===== src/rtl/debounce_bank.sv =====
// debounce_bank: bank of CHANNELS independent button debouncers sharing one
// tick prescaler. Each channel gives a debounced level, press/release pulses,
// a long-press pulse and (optionally) an auto-repeat pulse.
// Build option: define DEBOUNCE_REPEAT_EN to include the auto-repeat timers;
// without it repeat_p is tied low.
module debounce_bank #(
   parameter int CHANNELS     = 4,
   parameter int TICK_DIV     = 1000,
   parameter int STABLE_TICKS = 10,
   parameter int LONG_TICKS   = 500,
   parameter int REPEAT_TICKS = 100
) (
   input  logic                clk,
   input  logic                rst,
   input  logic [CHANNELS-1:0] btn,
   output logic [CHANNELS-1:0] state,
   output logic [CHANNELS-1:0] pressed,
   output logic [CHANNELS-1:0] released,
   output logic [CHANNELS-1:0] long_press,
   output logic [CHANNELS-1:0] repeat_p
);

   localparam int DIV_W  = (TICK_DIV > 1) ? $clog2(TICK_DIV) : 1;
   localparam int CNT_W  = $clog2(STABLE_TICKS + 1);
   localparam int HOLD_W = $clog2(LONG_TICKS + 1);

   if (CHANNELS < 1 || TICK_DIV < 1 || STABLE_TICKS < 1 ||
       LONG_TICKS < 1 || REPEAT_TICKS < 1) begin : g_param_check
      $error("debounce_bank: all parameters must be >= 1");
   end

   logic [CHANNELS-1:0] sync_q1;
   logic [CHANNELS-1:0] sync_q2;
   logic [DIV_W-1:0]    div_cnt;
   logic                tick;

   // two-flop synchronizer on the raw button levels
   always_ff @(posedge clk or negedge rst) begin
      if (!rst) begin
         sync_q1 <= '0;
         sync_q2 <= '0;
      end else begin
         sync_q1 <= btn;
         sync_q2 <= sync_q1;
      end
   end

   assign tick = (div_cnt == DIV_W'(TICK_DIV - 1));

   // shared prescaler, tick on the last count of each period
   always_ff @(posedge clk or negedge rst) begin
      if (!rst) begin
         div_cnt <= '0;
      end else if (tick) begin
         div_cnt <= '0;
      end else begin
         div_cnt <= div_cnt + 1'b1;
      end
   end

   for (genvar i = 0; i < CHANNELS; i++) begin : g_ch
      logic [CNT_W-1:0]  cnt;
      logic [HOLD_W-1:0] hold;
      logic              st_q;
      logic              pr_q;
      logic              rl_q;
      logic              lp_q;
      logic              rp_q;
      logic              flip;
      logic              fall;
      logic              hold_full;

      // flip happens on the STABLE_TICKS-th consecutive disagreeing tick
      assign flip      = tick && (sync_q2[i] != st_q) &&
                         (cnt == CNT_W'(STABLE_TICKS - 1));
      assign fall      = flip && st_q;
      assign hold_full = (hold == HOLD_W'(LONG_TICKS));

      // stability counter, debounced level and edge pulses
      always_ff @(posedge clk or negedge rst) begin
         if (!rst) begin
            cnt  <= '0;
            st_q <= 1'b0;
            pr_q <= 1'b0;
            rl_q <= 1'b0;
         end else begin
            pr_q <= 1'b0;
            rl_q <= 1'b0;
            if (sync_q2[i] == st_q) begin
               cnt <= '0;
            end else if (flip) begin
               cnt  <= '0;
               st_q <= sync_q2[i];
               pr_q <= sync_q2[i];
               rl_q <= ~sync_q2[i];
            end else if (tick) begin
               cnt <= cnt + 1'b1;
            end
         end
      end

      // hold timer; long press is dropped if release lands on the same tick
      always_ff @(posedge clk or negedge rst) begin
         if (!rst) begin
            hold <= '0;
            lp_q <= 1'b0;
         end else begin
            lp_q <= st_q && tick && !fall && (hold == HOLD_W'(LONG_TICKS - 1));
            if (!st_q) begin
               hold <= '0;
            end else if (tick && !hold_full) begin
               hold <= hold + 1'b1;
            end
         end
      end

`ifdef DEBOUNCE_REPEAT_EN
      localparam int RPT_W = $clog2(REPEAT_TICKS + 1);
      logic [RPT_W-1:0] rpt;

      // repeat timer runs only once the hold timer has saturated
      always_ff @(posedge clk or negedge rst) begin
         if (!rst) begin
            rpt  <= '0;
            rp_q <= 1'b0;
         end else begin
            rp_q <= 1'b0;
            if (!st_q) begin
               rpt <= '0;
            end else if (tick && hold_full) begin
               if (rpt == RPT_W'(REPEAT_TICKS - 1)) begin
                  rpt  <= '0;
                  rp_q <= !fall;
               end else begin
                  rpt <= rpt + 1'b1;
               end
            end
         end
      end
`else
      assign rp_q = 1'b0;
`endif

      assign state[i]      = st_q;
      assign pressed[i]    = pr_q;
      assign released[i]   = rl_q;
      assign long_press[i] = lp_q;
      assign repeat_p[i]   = rp_q;
   end

endmodule

===== config.mk =====
export PLATFORM = asap7
export DESIGN_NAME = debounce_bank
export DESIGN_NICKNAME = d
export VERILOG_FILES = /design/src/rtl/debounce_bank.sv
export SDC_FILE = /design/constraint.sdc
export NUM_CORES = 1
export LEC_CHECK = 0
export ABC_AREA = 1
export BUFFER_PORTS_ARGS = -buffer_cell BUFx2_ASAP7_75t_R
export CAP_MARGIN = 25
export CORE_MARGIN = 3
export CORE_UTILIZATION = 55
export CORNER = TC
export CTS_CLUSTER_SIZE = 40
export DETAILED_ROUTE_END_ITERATION = 12
export GPL_TIMING_DRIVEN = 0
export PLACE_DENSITY = 0.81
export SKIP_CTS_REPAIR_TIMING = 1
export SYNTH_ARGS = -nofsm -noshare
export SYNTH_HDL_FRONTEND = slang
export SYNTH_SLANG_ARGS = --single-unit
export TNS_END_PERCENT = 20

===== constraint.sdc =====
# times in ps, capacitances in fF
create_clock -name clk -period 293 [get_ports clk]
set_clock_uncertainty 10 [all_clocks]
set_input_delay 43.95 -clock clk [delete_from_list [all_inputs] [get_ports clk]]
set_output_delay 43.95 -clock clk [all_outputs]
set_load 2 [all_outputs]

===== asap7_excerpts/config.mk =====
# Excerpt of asap7/config.mk
# The design's config.mk overrides what is set with ?=.
export DONT_USE_CELLS          = *x1p*_ASAP7* *xp*_ASAP7*
export DONT_USE_CELLS          += SDF* ICG*
export PLACE_DENSITY ?= 0.60
export MIN_ROUTING_LAYER       ?= M2
export MIN_CLK_ROUTING_LAYER   ?= M4
export MAX_ROUTING_LAYER       ?= M7

===== asap7_excerpts/tech.lef =====
# Excerpt of asap7/lef/asap7_tech_1x_201209.lef
LAYER M2
  TYPE ROUTING ;
  DIRECTION HORIZONTAL ;
  WIDTH 0.018 ;
  PITCH 0.045 0.036 ;
END M2
LAYER M3
  TYPE ROUTING ;
  DIRECTION VERTICAL ;
  PITCH 0.036 ;
  WIDTH 0.018 ;
END M3
LAYER M4
  TYPE ROUTING ;
  DIRECTION HORIZONTAL ;
  PITCH 0.048 ;
  WIDTH 0.024 ;
END M4
LAYER M5
  TYPE ROUTING ;
  DIRECTION VERTICAL ;
  PITCH 0.048 ;
  WIDTH 0.024 ;
END M5
LAYER M6
  TYPE ROUTING ;
  DIRECTION HORIZONTAL ;
  PITCH 0.064 ;
  WIDTH 0.032 ;
END M6
LAYER M7
  TYPE ROUTING ;
  DIRECTION VERTICAL ;
  PITCH 0.064 ;
  WIDTH 0.032 ;
  TYPE ROUTING ;
  DIRECTION VERTICAL ;
END M7
# Excerpt of asap7/lef/asap7sc7p5t_28_R_1x_220121a.lef
SITE asap7sc7p5t
  CLASS CORE ;
  SIZE 0.054 BY 0.270 ;
END asap7sc7p5t

===== asap7_excerpts/setRC.tcl =====
# Excerpt of asap7/setRC.tcl
# Resistance in kohm and capacitance in fF, per um of wire. Final timing uses extracted values instead.
set_layer_rc -layer M2 -resistance 4.62311E-02 -capacitance 1.84542E-01
set_layer_rc -layer M3 -resistance 3.63251E-02 -capacitance 1.53955E-01
set_layer_rc -layer M4 -resistance 2.03083E-02 -capacitance 1.89434E-01
set_layer_rc -layer M5 -resistance 1.93005E-02 -capacitance 1.71593E-01
set_layer_rc -layer M6 -resistance 1.18619E-02 -capacitance 1.76146E-01
set_layer_rc -layer M7 -resistance 1.25311E-02 -capacitance 1.47030E-01
set_wire_rc -signal -resistance 3.23151E-02 -capacitance 1.73323E-01
set_wire_rc -clock -resistance 5.13971E-02 -capacitance 1.44549E-01

===== asap7_excerpts/cells.lib =====
/* Parts of the Liberty data used for synthesis and timing (excerpt, values as in the source).
   Cells: for some kinds of gate, the type with the most total area after synthesis (run 1). Some
   cells of the worst setup path after synthesis (run 1) are included. Delay tables are given for
   some arcs of that path. Where several tables fit an arc's edges, the slowest sets its delay;
   tables that set no delay on this path are left out. The other tables are samples, cut to their
   first index points. Units and nominal conditions, the same in each file, are given once. Other
   cells, attributes and tables are omitted. */
/* asap7/lib/NLDM/asap7sc7p5t_AO_RVT_TT_nldm_211120.lib.gz */
library (asap7sc7p5t_AO_RVT_TT_nldm_211120) {
  delay_model : table_lookup;
  capacitive_load_unit (1,ff);
  leakage_power_unit : "1pW";
  time_unit : "1ps";
  voltage_unit : "1V";
  nom_temperature : 25;
  nom_voltage : 0.7;
  operating_conditions (PVT_0P7V_25C) {
    process : 1;
    temperature : 25;
    voltage : 0.7;
  }
  lu_table_template (delay_template_7x7_x1) {
    variable_1 : input_net_transition;
    variable_2 : total_output_net_capacitance;
  }
  cell (AOI21x1_ASAP7_75t_R) {
    area : 0.11664;
    pin (Y) {
      direction : output;
      function : "(!A1 * !B) + (!A2 * !B)";
      timing () {
        related_pin : "A1";
        timing_sense : negative_unate;
        timing_type : combinational;
        cell_rise (delay_template_7x7_x1) {
          index_1 ("5, 10, 20, 40, 80, 160, 320");
          index_2 ("0.36, 0.72, 1.44, 2.88, 5.76, 11.52, 23.04");
          values ( \
            "8.22399, 9.76198, 12.7172, 18.4167, 29.631, 51.928, 96.4664", \
            "9.4793, 11.0027, 13.9756, 19.7324, 31.0021, 53.3398, 97.9314", \
            "11.3523, 13.1862, 16.4899, 22.2574, 33.635, 56.0495, 100.545", \
            "14.0244, 16.2676, 20.1967, 27.066, 38.7575, 61.2457, 105.968", \
            "17.652, 20.5983, 25.655, 34.1031, 48.176, 71.9546, 116.575", \
            "22.6712, 26.352, 33.1994, 44.1674, 61.6613, 90.2957, 138.16", \
            "30.0148, 35.0415, 43.6457, 58.3242, 81.2766, 117.094, 175.025" \
          );
        }
      }
    }
    pin (A1) {
      direction : input;
      capacitance : 1.11252;
    }
    pin (A2) {
      direction : input;
      capacitance : 0.963289;
    }
    pin (B) {
      direction : input;
      capacitance : 1.13437;
    }
  }
}
/* asap7/lib/NLDM/asap7sc7p5t_INVBUF_RVT_TT_nldm_220122.lib.gz */
library (asap7sc7p5t_INVBUF_RVT_TT_nldm_211120) {
  cell (INVx1_ASAP7_75t_R) {
    area : 0.04374;
    leakage_power () {
      value : 51.1588;
    }
    pin (Y) {
      direction : output;
      function : "!A";
    }
    pin (A) {
      direction : input;
      capacitance : 0.619928;
    }
  }
}
/* asap7/lib/NLDM/asap7sc7p5t_OA_RVT_TT_nldm_211120.lib.gz */
library (asap7sc7p5t_OA_RVT_TT_nldm_211120) {
  lu_table_template (delay_template_7x7_x1) {
    variable_1 : input_net_transition;
    variable_2 : total_output_net_capacitance;
  }
  power_lut_template (power_template_7x7_x1) {
    variable_1 : input_transition_time;
    variable_2 : total_output_net_capacitance;
  }
  cell (OAI21x1_ASAP7_75t_R) {
    area : 0.11664;
    leakage_power () {
      value : 140.085;
    }
    pin (Y) {
      direction : output;
      function : "(!A1 * !A2) + (!B)";
      timing () {
        related_pin : "B";
        timing_sense : negative_unate;
        timing_type : combinational;
        when : "(!A1 * A2)";
        cell_rise (delay_template_7x7_x1) {
          index_1 ("5, 10, 20, 40, 80, 160, 320");
          index_2 ("0.72, 1.44, 2.88, 5.76, 11.52, 23.04, 46.08");
          values ( \
            "5.88369, 7.38164, 10.3578, 16.1743, 27.6714, 50.6539, 96.2304", \
            "7.60253, 9.22537, 12.1412, 17.976, 29.5605, 52.441, 97.9558", \
            "10.0604, 12.2765, 15.8883, 21.7398, 33.3176, 56.1454, 101.611", \
            "13.3827, 16.5399, 21.5145, 29.0774, 40.9278, 63.4128, 109.339", \
            "17.9001, 22.2885, 29.1687, 39.7426, 55.1024, 79.0053, 123.973", \
            "23.9921, 30.0369, 39.4875, 54.3169, 75.889, 107.361, 154.853", \
            "32.6278, 40.5544, 53.4187, 73.6242, 103.975, 147.918, 211.22" \
          );
        }
      }
      internal_power () {
        related_pin : "B";
        when : "(!A1 * A2)";
        rise_power (power_template_7x7_x1) {
          index_1 ("5, 10");
          index_2 ("0.72, 1.44, 2.88");
          values ( \
            "0.340016, 0.343668, 0.349536", \
            "0.330112, 0.336726, 0.33913" \
          );
        }
      }
    }
    pin (A1) {
      direction : input;
      capacitance : 1.1124;
    }
    pin (A2) {
      direction : input;
      capacitance : 0.952497;
    }
    pin (B) {
      direction : input;
      capacitance : 1.25069;
    }
  }
}
/* asap7/lib/NLDM/asap7sc7p5t_SEQ_RVT_TT_nldm_220123.lib */
library (asap7sc7p5t_SEQ_RVT_TT_nldm_220123) {
  power_lut_template (passive_power_template_7x1) {
    variable_1 : input_transition_time;
  }
  cell (DFFASRHQNx1_ASAP7_75t_R) {
    area : 0.37908;
    leakage_power () {
      value : 288.555;
    }
    pin (QN) {
      direction : output;
      function : "IQN";
    }
    pin (CLK) {
      direction : input;
      capacitance : 0.462899;
      internal_power () {
        when : "(!D * !RESETN * !SETN * !QN)";
        rise_power (passive_power_template_7x1) {
          index_1 ("5, 10");
          values ( \
            "0.267014, 0.264108" \
          );
        }
      }
    }
    pin (D) {
      direction : input;
      capacitance : 0.561679;
    }
    pin (RESETN) {
      direction : input;
      capacitance : 0.73979;
    }
    pin (SETN) {
      direction : input;
      capacitance : 1.07945;
    }
    ff (IQN,IQNN) {
      clear : "!SETN";
      clocked_on : "CLK";
      next_state : "!D";
      preset : "!RESETN";
    }
  }
}
/* asap7/lib/NLDM/asap7sc7p5t_SIMPLE_RVT_TT_nldm_211120.lib.gz */
library (asap7sc7p5t_SIMPLE_RVT_TT_nldm_211120) {
  lu_table_template (delay_template_7x7_x1) {
    variable_1 : input_net_transition;
    variable_2 : total_output_net_capacitance;
  }
  cell (NAND2x1_ASAP7_75t_R) {
    area : 0.08748;
    leakage_power () {
      value : 91.2355;
    }
    pin (Y) {
      direction : output;
      function : "(!A) + (!B)";
    }
    pin (A) {
      direction : input;
      capacitance : 0.990183;
    }
    pin (B) {
      direction : input;
      capacitance : 0.990331;
    }
  }
  cell (NAND2x2_ASAP7_75t_R) {
    area : 0.1458;
    pin (Y) {
      direction : output;
      function : "(!A) + (!B)";
      timing () {
        related_pin : "B";
        timing_sense : negative_unate;
        timing_type : combinational;
        cell_rise (delay_template_7x7_x1) {
          index_1 ("5, 10, 20, 40, 80, 160, 320");
          index_2 ("1.44, 2.88, 5.76, 11.52, 23.04, 46.08, 92.16");
          values ( \
            "8.55846, 11.6375, 17.5814, 29.141, 52.0179, 97.6616, 188.907", \
            "10.295, 13.3457, 19.2224, 30.8196, 53.7091, 99.3381, 190.594", \
            "13.4508, 16.9193, 22.8014, 34.3481, 57.3793, 103.087, 194.19", \
            "17.9853, 22.6464, 30.0821, 42.0118, 64.8345, 110.384, 201.503", \
            "24.4276, 30.8978, 40.9095, 56.0028, 79.8764, 125.16, 216.191", \
            "33.6499, 42.5444, 56.2274, 77.4247, 108.551, 155.981, 247.081", \
            "47.8284, 59.1631, 78.1231, 107.036, 149.713, 212.42, 307.624" \
          );
        }
      }
    }
    pin (A) {
      direction : input;
      capacitance : 1.92205;
    }
    pin (B) {
      direction : input;
      capacitance : 2.03952;
    }
  }
  cell (NOR2x1_ASAP7_75t_R) {
    area : 0.08748;
    leakage_power () {
      value : 82.0628;
    }
    pin (Y) {
      direction : output;
      function : "(!A * !B)";
    }
    pin (A) {
      direction : input;
      capacitance : 1.00136;
    }
    pin (B) {
      direction : input;
      capacitance : 1.01718;
    }
  }
}

* After elaboration in Yosys (flattened, before gate mapping) *
Cells that the tools add are included.

storage, ports and cells
  output and inout bits = 20
  input port bits = 6
  bits in registers = 86

cells by class
  equal/unequal tests = 25
  $add $sub $neg = 9
  bitwise logic cells = 8
  reductions and logical operators = 44
  mux-type cells = 37

operators by type and width
  kind                                                                      number
  9-bit == test (second input constant)                                     8
  9-bit 2-to-1 mux                                                          8
  4-bit 2-to-1 mux                                                          12
  9-bit by 1-bit adder with 9-bit output (second input constant)            4
  1-bit logical AND                                                         28
  4-bit by 1-bit adder with 4-bit output (second input constant)            4
  4-bit == test (second input constant)                                     4
  1-bit 2-to-1 mux                                                          16
  3-bit nonzero test                                                        4
  10-bit by 1-bit adder with 10-bit output (second input constant)          1
  10-bit == test (second input constant)                                    1
  10-bit 2-to-1 mux                                                         1
  1-bit logical NOT                                                         8
  2-bit by 1-bit inequality test with 1-bit output (second input constant)  4
  1-bit NOT                                                                 8
  2-bit AND reduction                                                       4
  1-bit == test                                                             4
  1-bit inequality test                                                     4

* Depth between registers and ports, before layout *
Gate-level depths: netlist (run 1).

  word-level depth = 7
  depth in mapped cells = 8

* Worst setup path after synthesis (run 1) *
No wires, ideal clock.

  kind = register to register
  from = register div_cnt[0]
  to = register g_ch[1].hold[5]
  clock period less this slack = 279.1 ps
  required time = 258.5 ps
  path buffers = 1
  arrival time = 244.6 ps
  stages on the path, launching flop included = 8
  path slack = 13.9 ps
  cells stage by stage = DFFASRHQNx1 > NOR2x2 > NAND2x2 > NOR3x2 > AOI21x1 > BUFx12f > NAND2x2 > OAI21x1

between the ends
  word-level cells in the longest chain between the ends = 3

ends and longest elaborated chain
  what                                                        line  RTL
  start: declaration                                          34    logic [DIV_W-1:0] div_cnt;
  start signal: assignment                                    57    div_cnt <= div_cnt + 1'b1;
  10-bit == test                                              48    assign tick = (div_cnt == DIV_W'(TICK_DIV - 1));
  1-bit logical AND                                           111   end else if (tick && !hold_full) begin
  2-bit by 1-bit inequality test with 1-bit output (no line)  -
  end signal: assignment                                      112   hold <= hold + 1'b1;
  end: declaration                                            63    logic [HOLD_W-1:0] hold;

No other way between the ends.
A chain may end at the register's enable or synchronous reset.

* Worst setup path in the final report (run 1) *
  from = register div_cnt[1]
  to = register g_ch[2].hold[2]

between the ends
  word-level cells in the longest chain between the ends = 3

ends and longest elaborated chain
  what                                                        line
  10-bit == test                                              48
  1-bit logical AND                                           111
  2-bit by 1-bit inequality test with 1-bit output (no line)  -
  end signal: assignment                                      112
  end: declaration                                            63

No other way between the ends.

* Cells and area after synthesis (run 1), for the excerpt's cell types *
cells by type
  cell              number  total area (sq um)
  DFFASRHQNx1       86      32.601
  OAI21x1           66      7.698
  NAND2x1           87      7.611
  NOR2x1            66      5.774
  INVx1             88      3.849
  AOI21x1           18      2.100
  NAND2x2           9       1.312
  other types (24)  162     17.715
  all cells         582     78.659

* Worst setup path after synthesis (run 1), arc by arc *
No wires, ideal clock.

start of the path
  kind = register to register
  clock arrival at the launching flip-flop = 0.0 ps

arcs
  cell         timing arc  edges         input slew (ps)  load (fF)  arc delay (ps)  output arrival (ps)
  DFFASRHQNx1  CLK to QN   rise to rise  0.0              4.58       71.6            71.6
  NOR2x2       A to Y      rise to fall  53.4             3.55       26.0            97.6
  NAND2x2      B to Y      fall to rise  27.0             5.26       24.2            121.8
  NOR3x2       C to Y      rise to fall  31.0             8.03       32.5            154.3
  AOI21x1      A1 to Y     fall to rise  40.6             6.30       41.0            195.3
  BUFx12f      A to Y      rise to rise  61.2             13.90      32.3            227.6
  NAND2x2      B to Y      rise to fall  17.3             1.25       9.5             237.0
  OAI21x1      B to Y      fall to rise  11.5             0.56       7.6             244.6

at the end point
  arrival time = 244.6 ps
  required time = 258.5 ps
  path slack = 13.9 ps

==> results_dict.tcl, run 1 <==
set metrics [dict create \
    clock_power_share_pct 48.5 \
    io_buffers 21 \
    worst_ep_arrival_time_ps 326 \
    drt_iter0_drc 65 \
    seq_area_frac_synth_pct 41.4 \
    synth_cell_types 31 \
    synth-seq-cells 86 \
    synth_top_area_share_pct 41.4 \
    die_area_um2 322 \
    antenna_cells 0 \
    drt-total-wl_um 1250 \
    cts_sinks 86 \
    die_h_um 18.0 \
    routed_via_density 6.09 \
    tns_ps 0 \
    grt_pass1_vias 4732 \
    synth_area_um2 78.7 \
    first_pass_iters 4 \
    rsz0062_at_grt "true" \
    path_common_cell "BUFx6f" \
    async_flop_share_pct 100 \
    worstSetupPathType "flip-flop to flip-flop" \
    drc 0 \
    slowest_stage "DFFASRHQNx1" \
    core_um2 139 \
    avgRoutedWirePerCell_um 1.51 \
    setup_violations 0 \
    outcome "complete, no violations" \
    grt.overflow.total 0 \
    max_slew_margin_pct 70.8 \
    drive_above_1_share_pct 22.9 \
    p_leak_nw 71.7 \
    peakVddDrop_uv 3110 \
    cts_tree "built" \
    sequentialPowerShare_pct 44.3 \
    cts_buffers 9 \
    max_cap_viol_count 0 \
    fin_crit_sh_pct 98.4 \
    grt.total_usage_pct 4.84 \
    die_w_um 18.0 \
    p_per_area_nw_per_um2 4920 \
    syn_inst 582 \
    clock_path_buffers 2 \
    hold_viol_final 0 \
    fin_ws_ps 4.82 \
    max_freq_ghz 3.47 \
    ios 26 \
    clk_pin_slew_worst_paths_ps 25 \
    maxSlewViolCount 0 \
    post-route-min-period_ps 288 \
    syn_to_final_growth_pct 17.3 \
    pre_cts_ws_ps -11.6 \
    grt_first_pass_wirelength_um 2100 \
    yosys-top-cells-area "DFFASRHQNx1 41%, OAI21x1 9.8%, NAND2x1 9.7%" \
    worstMarginPinSlew_ps 93.4 \
    clk_latency_ps 65 \
    antenna_left 0 \
    cp-start-kind "flip-flop" \
    ys_warn_count 1 \
    post-route-util_pct 66.6 \
    cp_data_required_time_ps 331 \
    critPathMaxFanout 10 \
    m4_length_um 77 \
    ys.flop_type "DFFASRHQNx1" \
    yosys.area.top_type "DFFASRHQNx1" \
    place_inst 779 \
    row_count 43 \
    clock-root-buffer "BUFx4" \
    dp_hpwl_um 954 \
    finish.net_count 745 \
    power_switching_mw 0.137 \
    wl_m2_um 464 \
    fin_cells 829 \
    swShare_pct 30.2 \
    initial_core_util_pct 56.8 \
    hp-class "primary input to asynchronous set/reset pin" \
    grt_max_degree 40 \
    critPathMaxStageDelay_ps 77 \
    finalWeightedCongestion 0.540 \
    crit_chain "NOR2x2, NAND2x2, NOR3x2, BUFx6f, AOI21x1, BUFx6f, NAND2x1, OAI21x1" \
    post_synth.cell_area_avg_um2 0.135 \
    cp-end-kind "flip-flop" \
    power_frac_comb_pct 7.1 \
    cts_max_level 3 \
    wl_m3_um 685 \
    vias 5050 \
    intPower_mw 0.317 \
]
-- cells by family after synthesis --
family                 count (synthesis)  share of synthesized area [%]
XOR/XNOR                              15                           3.06
AND/OR/NAND/NOR                      233                           29.6
AO/OA/AOI/OAI                        116                           16.4
flip-flops                            86                           41.4
buffers and inverters                130                           9.36
other                                  2                          0.111
-- critical path, delay by kind of cell (launching register included) --
kind            cells  cell delay [ps]
simple gates        4               98
flops               1               77
buf+inv             2               54
compound gates      2               24
-- flip-flops by register name, summed over array words and instances, names as in the netlist --
name and count:
g_ch.rl_q 4, g_ch.lp_q 4, g_ch.cnt 16, sync_q1 4, g_ch.hold 36, div_cnt 10
sync_q2 4, g_ch.st_q 4, g_ch.pr_q 4
-- synth_stat cells, types with 2 or more instances --
cell type and instances:
AND2x2 8, AND3x1 15, AND4x1 6, AO21x1 19, AOI21x1 18, BUFx2 24, BUFx3 4, BUFx4f 2
BUFx6f 3, DFFASRHQNx1 86, INVx1 88, INVx2 7, NAND2x1 87, NAND2x2 9, NAND3x1 7, NAND3x2 2
NOR2x1 66, NOR2x2 4, NOR3x1 12, OA21x2 12, OAI21x1 66, OR3x1 15, XNOR2x2 2, XOR2x2 13
-- layout by cell type (no fill, tap or decap), types with 7 or more instances in the layout --
| master | netlist | routed |
|---|---|---|
| BUFx4 | 0 | 9 |
| AND2x2 | 8 | 8 |
| XOR2x2 | 13 | 13 |
| NOR3x1 | 12 | 12 |
| OAI21x1 | 66 | 66 |
| AOI21x1 | 18 | 18 |
| TIEHIx1 | 1 | 86 |
| INVx1 | 88 | 86 |
| AO21x1 | 19 | 19 |
| NAND2x1 | 87 | 87 |
| AND3x1 | 15 | 15 |
| OR3x1 | 15 | 15 |
| NAND3x1 | 7 | 7 |
| BUFx2 | 24 | 56 |
| BUFx3 | 4 | 26 |
| DFFASRHQNx1 | 86 | 86 |
| OA21x2 | 12 | 12 |
| NOR2x1 | 66 | 66 |
| NAND2x2 | 9 | 9 |
-- worst paths after layout --
path | cells past startpoint | slack (ps) | startpoint | to
max reg2reg | 8 | 5 | div_cnt[1] | g_ch[2].hold[2]
max | 8 | 5 | div_cnt[1] | g_ch[2].hold[2]
max in group asynchronous | 5 | 198 | rst | div_cnt[2]
min | 4 | 11 | rst | g_ch[2].hold[5]
min reg2reg | 1 | 34 | sync_q1[2] | sync_q2[2]
min in group clk | 4 | 17 | btn[3] | sync_q1[3]
-- routing by layer --
layer / GRT usage, % / part of all wire, % / vias up
M7: 0 / 0 / -
M6: 0 / 0 / 0
M5: 1.60 / 2.1 / 0
M4: 1.16 / 6.1 / 26
M3: 10.5 / 55 / 176
M2: 10.1 / 37 / 2830
M1: - / - / 2018
-- power by group through the flow --
stage	sequential, mW	clock [mW]	combinational [mW]
after floorplan	0.208	0	0.0169
after CTS	0.201	0.224	0.0287
after global placement	0.208	0	0.0249
final	0.201	0.220	0.0324
after detailed placement	0.208	0	0.0286
after global routing	0.201	0.235	0.0350
-- stage by stage --
step | total power, mW | cell area (um^2) | hold WS, ps
global placement | 0.233 | 86.5 | 36.7
floorplan | 0.225 | 82.5 | 12.8
finish | 0.454 | 92.2 | 11.1
detailed placement | 0.237 | 87.3 | 38.0
global route | 0.471 | 92.2 | 8.69
CTS | 0.454 | 89.1 | -35.6
-- layout make-up --
type	instances	area, um^2
well taps	86	2.51
multi-input cells	364	38.6
flip-flops and latches	86	32.6
fillers	742	46.3
repair buffers	58	5.21
tie cells	90	3.94
inverters	96	4.45
plain buffers	34	3.13
clock buffers	13	1.65
clock inverters	2	0.160
(Power assumes the default switching activity.)
==> run 2, diff against run 1 <==
--- a/config.mk
+++ b/config.mk
@@ -5,7 +5,6 @@
 export SDC_FILE = /design/constraint.sdc
 export NUM_CORES = 1
 export LEC_CHECK = 0
-export ABC_AREA = 1
 export BUFFER_PORTS_ARGS = -buffer_cell BUFx2_ASAP7_75t_R
 export CAP_MARGIN = 25
 export CORE_MARGIN = 3
@@ -19,4 +18,3 @@
 export SYNTH_ARGS = -nofsm -noshare
 export SYNTH_HDL_FRONTEND = slang
 export SYNTH_SLANG_ARGS = --single-unit
-export TNS_END_PERCENT = 20
==> run 2 against run 1 <==
  * The run now ends with setup timing unresolved
  * Global-route usage down 0.13 points
  * Sequential cell count did not move
  * Sequential power about the same
  * Worst setup slack worse by 53 ps
  * Clock power fell by 3%
  * Area after synthesis decreased by 19%
  * Critical path type unchanged
==> results_dict.tcl, run 2 <==
set metrics [dict create \
    outcome "complete, but fails checks" \
    violations "setup timing" \
    cp_data_required_time_ps 331 \
    grt_first_pass_wirelength_um 1770 \
    ys_warn_count 1 \
    critPathMaxFanout 10 \
    seq_area_frac_synth_pct 51.4 \
    clock-root-buffer "BUFx4" \
    clock_path_buffers 2 \
    place_area_um2 72.1 \
    maxSlewViolCount 0 \
    startpoint "div_cnt[2]" \
    largest-register "g_ch.hold" \
    die_w_um 16.7 \
    nFillCells 536 \
    finalWeightedCongestion 0.552 \
    regArea_um2 32.6 \
    worst_ep_arrival_time_ps 380 \
    fin_cells 656 \
    ios 26 \
    final_cell_mix "86 x DFFASRHQNx1, 86 x TIEHIx1, 60 x BUFx2, 49 x INVx1, 28 x AND2x2" \
    cts_buffers 9 \
    first_pass_iters 4 \
    yosys.area.top_type "DFFASRHQNx1" \
    synth_top_area_share_pct 51.4 \
    finish.net_count 582 \
    dp_hpwl_um 774 \
    initial_core_util_pct 57.8 \
    drt-total-wl_um 1200 \
    setup_violations 72 \
    cts_sinks 86 \
    p_per_area_nw_per_um2 5580 \
    path_common_cell "OR5x1" \
    worstSetupPathType "flip-flop to flip-flop" \
    p_leak_nw 65.5 \
    syn_to_final_growth_pct 24.2 \
    synth_cell_types 29 \
    crit_chain "OR3x2, OR5x1, BUFx6f, OR5x1, XOR2x2, AND2x2" \
    max_cap_viol_count 0 \
    grt.total_usage_pct 4.71 \
    syn_inst 415 \
    cts_max_level 3 \
    routed_via_density 6.51 \
    grt.overflow.total 0 \
    slowest_stage "DFFASRHQNx1" \
    fin_crit_sh_pct 117 \
    die_h_um 16.7 \
    post-route-min-period_ps 342 \
    reg_top3 "g_ch.hold (36), g_ch.cnt (16), div_cnt (10)" \
    vias 4269 \
    core_um2 110 \
    drc 0 \
    cp-start-kind "flip-flop" \
    async_flop_share_pct 100 \
    max_slew_margin_pct 59.7 \
    synth-seq-cells 86 \
    antenna_left 0 \
    grt_pass1_vias 3724 \
    ys.flop_type "DFFASRHQNx1" \
    cts_tree "built" \
    rsz0062_at_grt "true" \
    r2r_start "div_cnt[2]" \
    hp-class "primary input to asynchronous set/reset pin" \
    worstMarginPinSlew_ps 129 \
    critPathMaxStageDelay_ps 69 \
    multi_input_area_um2 26.8 \
    hold_viol_final 0 \
    fin_ws_ps -48.6 \
    drt_iter0_drc 89 \
    row_count 38 \
    clk_pin_slew_worst_paths_ps 25 \
    antenna_cells 0 \
    stdcell_area_um2 78.8 \
    synth_commonest_cells "86 x DFFASRHQNx1, 53 x INVx1, 29 x AND2x2" \
    drive_above_1_share_pct 35.3 \
    largest_reg_flops 36 \
    synth_area_um2 63.5 \
    yosys-top-cells-area "DFFASRHQNx1 51%, XOR2x2 4.8%, OR4x1 4.0%" \
    peakVddDrop_uv 4790 \
    max_freq_ghz 2.93 \
    grt_max_degree 48 \
    avgRoutedWirePerCell_um 1.82 \
    post_synth.cell_area_avg_um2 0.153 \
    cp-end-kind "flip-flop" \
    io_buffers 21 \
    die_area_um2 280 \
    clk_latency_ps 65 \
    place_inst 601 \
    yosysMostFrequentCell "DFFASRHQNx1" \
]
## run 2: area by class of cell
cell class                      count  share of cell area (%)
Sequential cell                    86                    41.4
Tie cell                           90                    5.00
Inverter                           53                    3.02
Clock buffer                       13                    1.96
Clock inverter                      2                   0.222
Buffer                             31                    3.96
Multi-Input combinational cell    243                    34.1
Timing Repair Buffer               62                    7.57
Tap cell                           76                    2.81
## run 2: report_power, final
| part | switching (mW) | internal, mW |
|---|---|---|
| Sequential | 0.00135 | 0.199 |
| Clock | 0.114 | 0.0988 |
| Combinational | 0.0187 | 0.00741 |
| Total | 0.134 | 0.305 |
## run 2: stage by stage
step           worst slack [ps]  total power [mW]  setup TNS, ps  hold WS, ps  utilization, %
4_1_cts                   -79.7             0.438          -3489        -35.7            67.3
3_5_place_dp              -76.5             0.229          -3297         37.1            65.7
6_report                  -48.6             0.439          -2117         8.91            71.8
3_3_place_gp              -71.3             0.227          -2978         36.8            65.3
5_1_grt                   -54.6             0.455          -2659         10.1            71.8
2_1_floorplan             -54.9             0.219          -1803         12.8               -
## run 2: cells by family after synthesis
group | after synthesis | synth area share (%)
XOR/XNOR | 34 | 8.64
AND/OR/NAND/NOR | 162 | 24.4
AO/OA/AOI/OAI | 47 | 8.02
other | 2 | 0.138
flip-flops | 86 | 51.4
buffers and inverters | 84 | 7.40
## run 2: final timing paths
| check | endpoint | slack, ps | cells past startpoint |
|---|---|---|---|
| min | g_ch[0].cnt[1] | 9 | 3 |
| min reg2reg | sync_q2[1] | 33 | 1 |
| max reg2reg | g_ch[1].hold[5] | -49 | 6 |
| max in group asynchronous | g_ch[3].cnt[2] | 166 | 4 |
| max | g_ch[1].hold[5] | -49 | 6 |
| min in group clk | sync_q1[1] | 18 | 4 |
## run 2: worst max-delay path: cells and delay by family (launching register included)
family / cells / cell delay (ps)
simple gates: 4 / 177
flops: 1 / 69
xor+xnor: 1 / 38
buf+inv: 1 / 29
## run 2: metal layers
| layer | global-route usage (%) | routed length [um] | share of wire [%] | up-vias |
|---|---|---|---|---|
| M1 | - | - | - | 1612 |
| M2 | 10.4 | 402 | 34 | 2351 |
| M3 | 9.65 | 622 | 52 | 276 |
| M4 | 1.88 | 147 | 12 | 30 |
| M5 | 0.952 | 24 | 2.0 | 0 |
| M6 | 0 | 0 | 0 | 0 |
| M7 | 0 | 0 | 0 | - |
